**config.mk**
```make
export PLATFORM = ihp-sg13g2
export DESIGN_NAME = seq_divider
export DESIGN_NICKNAME = d
export VERILOG_FILES = /design/src/rtl/seq_divider_pkg.sv /design/src/rtl/ripple_carry_adder.sv /design/src/rtl/seq_divider.sv
export SDC_FILE = /design/constraint.sdc
export NUM_CORES = 1
export LEC_CHECK = 0
export BUFFER_PORTS_ARGS = -buffer_cell sg13g2_buf_2
export CORE_ASPECT_RATIO = 0.9
export CORE_MARGIN = 22
export CORE_UTILIZATION = 45
export DETAILED_ROUTE_END_ITERATION = 8
export GPL_ROUTABILITY_DRIVEN = 1
export SLEW_MARGIN = 5
export SYNTH_ARGS = -nofsm -noshare
export SYNTH_HDL_FRONTEND = slang
export SYNTH_HIERARCHICAL = 1
export SYNTH_SLANG_ARGS = --single-unit
```
**constraint.sdc**
```tcl
create_clock -name clk -period 9.8 [get_ports clk]
set_input_delay 0.98 -clock clk [delete_from_list [all_inputs] [get_ports clk]]
set_output_delay 0.98 -clock clk [all_outputs]
set_load 0.02 [all_outputs]
```
**src/rtl/seq_divider_pkg.sv**
```systemverilog
// Shared constants and state encoding for the sequential restoring divider.
package seq_divider_pkg;

    localparam int WIDTH      = 32;
    localparam int ITERATIONS = 32;

    localparam logic [WIDTH-1:0] DIV0_QUOTIENT = 32'hFFFF_FFFF;

    typedef enum logic [1:0] {
        IDLE = 2'b00,
        RUN  = 2'b01,
        FIX  = 2'b10,
        DONE = 2'b11
    } state_t;

endpackage

```
**src/rtl/ripple_carry_adder.sv**
```systemverilog
// Plain ripple-carry adder; the divider feeds it R, ~D and carry-in 1 for trial subtraction.
module ripple_carry_adder #(
    parameter int WIDTH = 32
) (
    input  logic [WIDTH-1:0] a,
    input  logic [WIDTH-1:0] b,
    input  logic             cin,
    output logic [WIDTH-1:0] sum,
    output logic             cout
);

    logic carry;

    always_comb begin
        sum   = '0;
        carry = cin;
        for (int i = 0; i < WIDTH; i++) begin
            sum[i] = a[i] ^ b[i] ^ carry;
            carry  = (a[i] & b[i]) | (carry & (a[i] ^ b[i]));
        end
        cout = carry;
    end

endmodule

```
**src/rtl/seq_divider.sv**
```systemverilog
// One-bit-per-cycle restoring divider, signed or unsigned, with truncating remainder semantics.
module seq_divider
    import seq_divider_pkg::*;
#(
    parameter int WIDTH = seq_divider_pkg::WIDTH
) (
    input  logic             clk,
    input  logic             reset,
    input  logic             start,
    input  logic             is_signed,
    input  logic [WIDTH-1:0] dividend,
    input  logic [WIDTH-1:0] divisor,
    output logic             busy,
    output logic             done,
    output logic [WIDTH-1:0] quotient,
    output logic [WIDTH-1:0] remainder,
    output logic             div_by_zero
);

    function automatic logic [WIDTH-1:0] negate(input logic [WIDTH-1:0] v);
        return ~v + {{(WIDTH-1){1'b0}}, 1'b1};
    endfunction

    state_t           state;
    logic [5:0]       count;
    logic [WIDTH-1:0] rem;
    logic [WIDTH-1:0] quo;
    logic [WIDTH-1:0] den;
    logic             neg_q;
    logic             neg_r;

    logic             neg_dd;
    logic             neg_dv;
    logic [WIDTH:0]   shifted;
    logic [WIDTH:0]   diff;
    logic             no_borrow;
    logic             unused_top;

    assign neg_dd     = is_signed & dividend[WIDTH-1];
    assign neg_dv     = is_signed & divisor[WIDTH-1];
    // The shifted partial remainder can exceed WIDTH bits, so the trial subtract is one bit wider.
    assign shifted    = {rem, quo[WIDTH-1]};
    assign unused_top = diff[WIDTH];

    ripple_carry_adder #(.WIDTH(WIDTH + 1)) u_trial_sub (
        .a    (shifted),
        .b    (~{1'b0, den}),
        .cin  (1'b1),
        .sum  (diff),
        .cout (no_borrow)
    );

    always_ff @(posedge clk or posedge reset) begin
        if (reset) begin
            state       <= IDLE;
            busy        <= 1'b0;
            done        <= 1'b0;
            quotient    <= '0;
            remainder   <= '0;
            div_by_zero <= 1'b0;
            count       <= '0;
            rem         <= '0;
            quo         <= '0;
            den         <= '0;
            neg_q       <= 1'b0;
            neg_r       <= 1'b0;
        end else begin
            done <= 1'b0;
            case (state)
                IDLE: begin
                    if (start) begin
                        busy  <= 1'b1;
                        count <= '0;
                        rem   <= '0;
                        quo   <= neg_dd ? negate(dividend) : dividend;
                        den   <= neg_dv ? negate(divisor) : divisor;
                        neg_q <= neg_dd ^ neg_dv;
                        neg_r <= neg_dd;
                        if (divisor == '0) begin
                            state       <= DONE;
                            done        <= 1'b1;
                            quotient    <= DIV0_QUOTIENT;
                            remainder   <= dividend;
                            div_by_zero <= 1'b1;
                        end else begin
                            state       <= RUN;
                            div_by_zero <= 1'b0;
                        end
                    end
                end
                RUN: begin
                    rem   <= no_borrow ? diff[WIDTH-1:0] : shifted[WIDTH-1:0];
                    quo   <= {quo[WIDTH-2:0], no_borrow};
                    count <= count + 6'd1;
                    if (count == 6'(ITERATIONS - 1)) begin
                        state <= FIX;
                    end
                end
                FIX: begin
                    quotient  <= neg_q ? negate(quo) : quo;
                    remainder <= neg_r ? negate(rem) : rem;
                    done      <= 1'b1;
                    state     <= DONE;
                end
                DONE: begin
                    busy  <= 1'b0;
                    state <= IDLE;
                end
                default: state <= IDLE;
            endcase
        end
    end

endmodule

```
==> flow_summary.yaml, run 1 <==
global_route:
  grt_pass1_wl_mm: 71.05
  gr-usage-all-layers_pct: 8.451
  grt_pass1_vias: 11040
  antenna_found_initial: 0
  grt_max_degree: 17
  gr-total-overflow: 0
status:
  outcome: "complete, but fails checks"
  violations: "max-fanout violations"
timing:
  finClkSkew_ns: 0.01089
  drv_fanout: 1
  hold_viol: 0
  tightest_slew_ns: 0.5314
  final.setup.tns_ns: 0
  maxSlewViolCount: 0
  rsz0062_at_grt: "no"
  fmax_mhz: 336.1
  setup_viol: 0
  finalCritPeriodShare_pct: 30.36
  relSlewSlack_pct: 78.81
  period_needed_ns: 2.976
pwr:
  powerDensity_nw_per_um2: 160.2
  ir_drop_v: 0.003544
  power_leakage_nw: 1602
placed_design:
  place_area_sq_um: 23250
  gp_congestion: 0.5648
  place_hpwl_mm: 36.64
  port_buffers: 134
synth:
  synth_cells: 1523
  yosysWarnings: 4
  avgSynthCellArea_sq_um: 14.38
  synth_area_sq_um: 21910
clock_network:
  cts_sinks: 173
  cts_setup_buffers: 0
  cts.repair.resized: 0
  cts-root-buf: "buf_8"
  cts-buffers-inserted: 49
  clockBufferDepth: 3
  ctsHoldBuffers: 0
  htree_levels: 5
  tritoncts: "built"
  clkTransAtPathRegs_ns: 0.03
  clk_latency_ns: 0.38
hold_path:
  hp-class: "flop to flop"
  hold_depth: 2
worst_setup_path:
  rrSetupSlack_ns: 6.82
  crit_type: "flop to flop"
  start_kind: "flop"
  worstPathArrival_ns: 3.23
  cp_max_fo: 8
  reg2reg_depth: 14
  cp-end-kind: "flop"
  cp.required_ns: 10.06
floorplanning:
  n_tap_cell: 0
  die_y_um: 253.3
  std_cell_rows: 55
  io_pins: 135
  die_area_sq_um: 70060
  die_w_um: 276.6
  initial_core_util_pct: 45.36
  coreArea_sq_um: 48300
detailed_routing:
  ant_nets: 0
  viasPerCell: 6.219
  drtPass1Iterations: 5
  drt_iter0_drc: 532
  wl_per_cell_um: 25.93
  vias: 10920
  drt-metal2-wl_mm: 22.66
  metal3WireLength_mm: 21.99
  metal4_length_um: 882
  remaining_drc_errors: 0
  drt-total-wl_mm: 45.53
finish:
  antenna_cells: 0
  finalNetCount: 1813
  area_growth_pct: 13.32
  fin_area_sq_um: 24820
  drive_gt1_share_pct: 11.33
run:
  max-cap-violations: 0
## registers in the layout, indices dropped and copies added, names as in the netlist
register / flops
count: 6
busy: 1
quo: 32
rem: 32
done: 1
den: 32
div_by_zero: 1
remainder: 32
quotient: 32
neg_q: 1
neg_r: 1
state: 2
## cell usage in the layout (no fill, tap or decap), types with 2 or more instances in the layout
| cell | n |
|---|---|
| and2_1 | 15 |
| dfrbpq_1 | 173 |
| buf_8 | 33 |
| buf_16 | 16 |
| buf_2 | 134 |
| a21oi_1 | 80 |
| nand3_1 | 24 |
| nand2_1 | 145 |
| or4_1 | 7 |
| mux2_1 | 57 |
| o21ai_1 | 185 |
| nor2_1 | 92 |
| a21o_1 | 14 |
| and4_1 | 4 |
| nor4_2 | 10 |
| nand4_1 | 20 |
| inv_1 | 143 |
| or3_1 | 3 |
| nand2b_1 | 29 |
| nor2b_1 | 12 |
| nor4_1 | 34 |
| buf_1 | 149 |
| nor2_2 | 2 |
| nor3_1 | 38 |
| nor3_2 | 3 |
| tiehi | 7 |
| a221oi_1 | 9 |
| xor2_1 | 90 |
| or2_1 | 26 |
| xnor2_1 | 96 |
| and3_1 | 2 |
| nand3b_1 | 6 |
| a22oi_1 | 97 |
## report_power, final
group	total, mW	internal (mW)	switching, mW
Sequential	1.51	1.34	0.173
Combinational	1.73	0.775	0.958
Clock	0.729	0.488	0.239
Total	3.98	2.60	1.37
## path summary, 6_finish.rpt
kind,start,end
setup reg to reg,rem[3]$_DFFE_PP0P_,rem[19]$_DFFE_PP0P_
setup / recovery,rem[3]$_DFFE_PP0P_,rem[19]$_DFFE_PP0P_
min in group asynchronous,reset,quotient[25]$_DFFE_PP0P_
max in group asynchronous,reset,rem[7]$_DFFE_PP0P_
hold reg to reg,den[15]$_DFFE_PP0P_,den[15]$_DFFE_PP0P_
hold / removal,den[15]$_DFFE_PP0P_,den[15]$_DFFE_PP0P_
## area by class of cell
cell class | count | area (sq um)
Tie cell | 7 | 50.80
Sequential cell | 173 | 8475
Clock buffer | 49 | 1504
Clock inverter | 13 | 70.76
Multi-Input combinational cell | 1101 | 11720
Timing Repair Buffer | 283 | 2297
Inverter | 130 | 707.6
Fill cell | 2835 | 23470
## worst max-delay path: stages, from the launching register on
cell	delay, ns
dfrbpq_1	0.28
nand2_1	0.11
a221oi_1	0.21
o21ai_1	0.23
o21ai_1	0.25
o21ai_1	0.22
a21oi_2	0.18
o21ai_1	0.14
and4_1	0.13
nor4_2	0.32
buf_1	0.27
buf_1	0.21
mux2_1	0.20
a22oi_1	0.08
inv_1	0.04
## per-stage QoR
stage          util [%]  setup slack, ns  total power [mW]  hold WS, ns  instances
6_report          51.40            6.824             3.976       0.2793       1756
5_1_grt           51.40            6.553             4.239       0.2912       1756
4_1_cts           51.40            6.836             3.972       0.2831       1756
3_5_place_dp      48.14            6.540             3.238       0.2759       1694
3_3_place_gp      48.14            6.483             3.196       0.2726       1694
2_1_floorplan         -            5.672             2.866       0.2623       1529
## metal layers
metal | vias to the layer above | GRT usage (%) | part of all wire, %
Metal1 | 5771 | - | -
Metal4 | 0 | 0 | 1.9
Metal2 | 4963 | 19.53 | 50
Metal3 | 186 | 14.70 | 48
Metal5 | - | 0 | 0
Power figures use the tool's default switching activity.
==> inputs of run 2 (changes only) <==
--- a/config.mk
+++ b/config.mk
@@ -11,6 +11,7 @@
 export CORE_UTILIZATION = 45
 export DETAILED_ROUTE_END_ITERATION = 8
 export GPL_ROUTABILITY_DRIVEN = 1
+export PLACE_DENSITY = 0.67
 export SLEW_MARGIN = 5
 export SYNTH_ARGS = -nofsm -noshare
 export SYNTH_HDL_FRONTEND = slang
==> constraint.sdc (replaced) <==
create_clock -name clk -period 2.7 [get_ports clk]
set_input_delay 0.27 -clock clk [delete_from_list [all_inputs] [get_ports clk]]
set_output_delay 0.27 -clock clk [all_outputs]
set_load 0.02 [all_outputs]
==> flow_summary.yaml, run 2 (synthesized netlist as in run 1, its figures left out) <==
worst_setup_path:
  max_stage_delay_ns: 0.24
  cp_cell_sequence: "inv_1 > buf_1 > nand2_1 > a21oi_1 > nor2_1 > a221oi_1 > nor3_1 > a21oi_2 > o21ai_1 > and4_1 > nor4_2 > buf_8 > buf_2 > buf_2 > mux2_1 > a22oi_1 > inv_1"
  start_kind: "flop"
  cp.depth: 17
  crit_family: "compound AO/OA/AOI/OAI gates"
  reg2reg_depth: 17
  r2r-start: "den[16]$_DFFE_PP0P_"
  r2r_end: "rem[8]$_DFFE_PP0P_"
  worstPathArrival_ns: 2.70
  critical-path-slowest-cell: "a221oi_1"
  cp-end-kind: "flop"
  cp_max_fo: 8
  cp.required_ns: 2.96
  critPathBufInv: 6
  rrSetupSlack_ns: 0.26
  crit_type: "flop to flop"
status:
  violations: "max-fanout violations"
  outcome: "complete, but fails checks"
pwr:
  powerDensity_nw_per_um2: 585.6
  pwr-share-comb_pct: 44.4
  clkPwrFrac_pct: 18.0
  power_leakage_nw: 1597
  switching_power_mw: 5.111
  total_power_mw: 14.63
  p_seq_share_pct: 37.6
  p_sw_share_pct: 34.95
  ir_drop_v: 0.01148
  intPower_mw: 9.512
detailed_routing:
  drtPass1Iterations: 5
  metal4_length_mm: 1.448
  vias: 11290
  metal3WireLength_mm: 22.87
  viasPerCell: 6.369
  drt_iter0_drc: 668
  remaining_drc_errors: 0
  drt-metal2-wl_mm: 23.21
  ant_nets: 0
  wl_per_cell_um: 26.83
  drt-total-wl_mm: 47.54
timing:
  rsz0062_at_grt: "no"
  finClkSkew_ns: 0.008781
  tightest_slew_ns: 0.6474
  finalCritPeriodShare_pct: 90.51
  drv_fanout: 1
  maxSlewViolCount: 0
  fmax_mhz: 409.2
  hold_viol: 0
  relSlewSlack_pct: 74.18
  final.setup.tns_ns: 0
  setup_viol: 0
  period_needed_ns: 2.444
placed_design:
  gp_congestion: 0.5699
  place_hpwl_mm: 38.52
  place_area_sq_um: 23400
  port_buffers: 134
hold_path:
  hp-class: "input port to flop"
  hold_depth: 3
  min_to: "den[0]$_DFFE_PP0P_"
  min-delay-start: "divisor[0]"
clock_network:
  cts.repair.resized: 0
  clk_latency_ns: 0.37
  ctsHoldBuffers: 0
  clkTransAtPathRegs_ns: 0.03
  cts-buffers-inserted: 49
  cts_sinks: 173
  htree_levels: 5
  cts_setup_buffers: 0
  tritoncts: "built"
  clockBufferDepth: 3
  cts-root-buf: "buf_8"
global_route:
  grt_pass1_wl_mm: 73.36
  grt_pass1_vias: 11180
  grt_max_degree: 17
  gr-total-overflow: 0
  gr-usage-all-layers_pct: 8.771
  antenna_found_initial: 0
finish:
  drive_gt1_share_pct: 11.63
  area_growth_pct: 14.00
  fin_area_sq_um: 24970
  antenna_cells: 0
  final_common_cell: "o21ai_1"
  final_util_pct: 51.71
  final_cell_mix: "o21ai_1 (185), dfrbpq_1 (173), buf_1 (159)"
  finalNetCount: 1829
floorplanning:
  die_area_sq_um: 70060
  initial_core_util_pct: 45.36
  coreArea_sq_um: 48300
  io_pins: 135
  die_w_um: 276.6
  die_y_um: 253.3
  std_cell_rows: 55
  n_tap_cell: 0
run:
  max-cap-violations: 0
run 2: changes by cell type in the layout (fill, tap and decap cells not counted), sizes merged:
cell and change:
buf +16
run 2: metal layers:
metal   up-vias  part of all wire, %  global-route usage [%]
Metal3      278                   48                   15.37
Metal5        -                0.025                       0
Metal2     5187                   49                   20.07
Metal1     5818                    -                       -
Metal4        2                  3.0                 0.06138
run 2: worst register-to-register path, stage delays in order (launching register included):
cell and delay [ns]:
dfrbpq_1 0.17, inv_1 0.12, buf_1 0.17, nand2_1 0.10, a21oi_1 0.13, nor2_1 0.07, a221oi_1 0.24, nor3_1 0.11
a21oi_2 0.14, o21ai_1 0.13, and4_1 0.13, nor4_2 0.15, buf_8 0.12, buf_2 0.10, buf_2 0.14, mux2_1 0.19
a22oi_1 0.09, inv_1 0.04
run 2: how the worst max path moves through the flow:
stage,startpoint,endpoint
3_5_place_dp,den[2]$_DFFE_PP0P_,rem[8]$_DFFE_PP0P_
6_report,den[16]$_DFFE_PP0P_,rem[8]$_DFFE_PP0P_
2_1_floorplan,rem[3]$_DFFE_PP0P_,rem[10]$_DFFE_PP0P_
4_1_cts,den[2]$_DFFE_PP0P_,rem[8]$_DFFE_PP0P_
5_1_grt,den[16]$_DFFE_PP0P_,rem[8]$_DFFE_PP0P_
3_3_place_gp,rem[15]$_DFFE_PP0P_,rem[10]$_DFFE_PP0P_
run 2: metrics by stage:
step                      hold slack (ns)  setup slack, ns  std cells
after floorplan                    0.2623           0.3888       1529
after global placement             0.2727           0.3777       1710
after detailed placement           0.2778           0.2683       1710
after CTS                          0.1036           0.2540       1772
after global routing               0.1106          0.01950       1772
final                              0.1225           0.2561       1772
run 2: power groups by stage:
stage	logic (mW)	registers, mW	clock network, mW
global route	7.20	5.61	2.76
finish	6.49	5.51	2.63
global placement	6.28	5.50	0
floorplan	4.90	5.48	0
CTS	6.45	5.51	2.65
detailed placement	6.42	5.53	0
run 2: cell type report:
| type | count | area (sq um) |
|---|---|---|
| Clock buffer | 49 | 1504 |
| Clock inverter | 13 | 70.76 |
| Sequential cell | 173 | 8475 |
| Multi-Input combinational cell | 1101 | 11720 |
| Tie cell | 7 | 50.80 |
| Timing Repair Buffer | 299 | 2444 |
| Inverter | 130 | 709.4 |
| Fill cell | 2810 | 23330 |
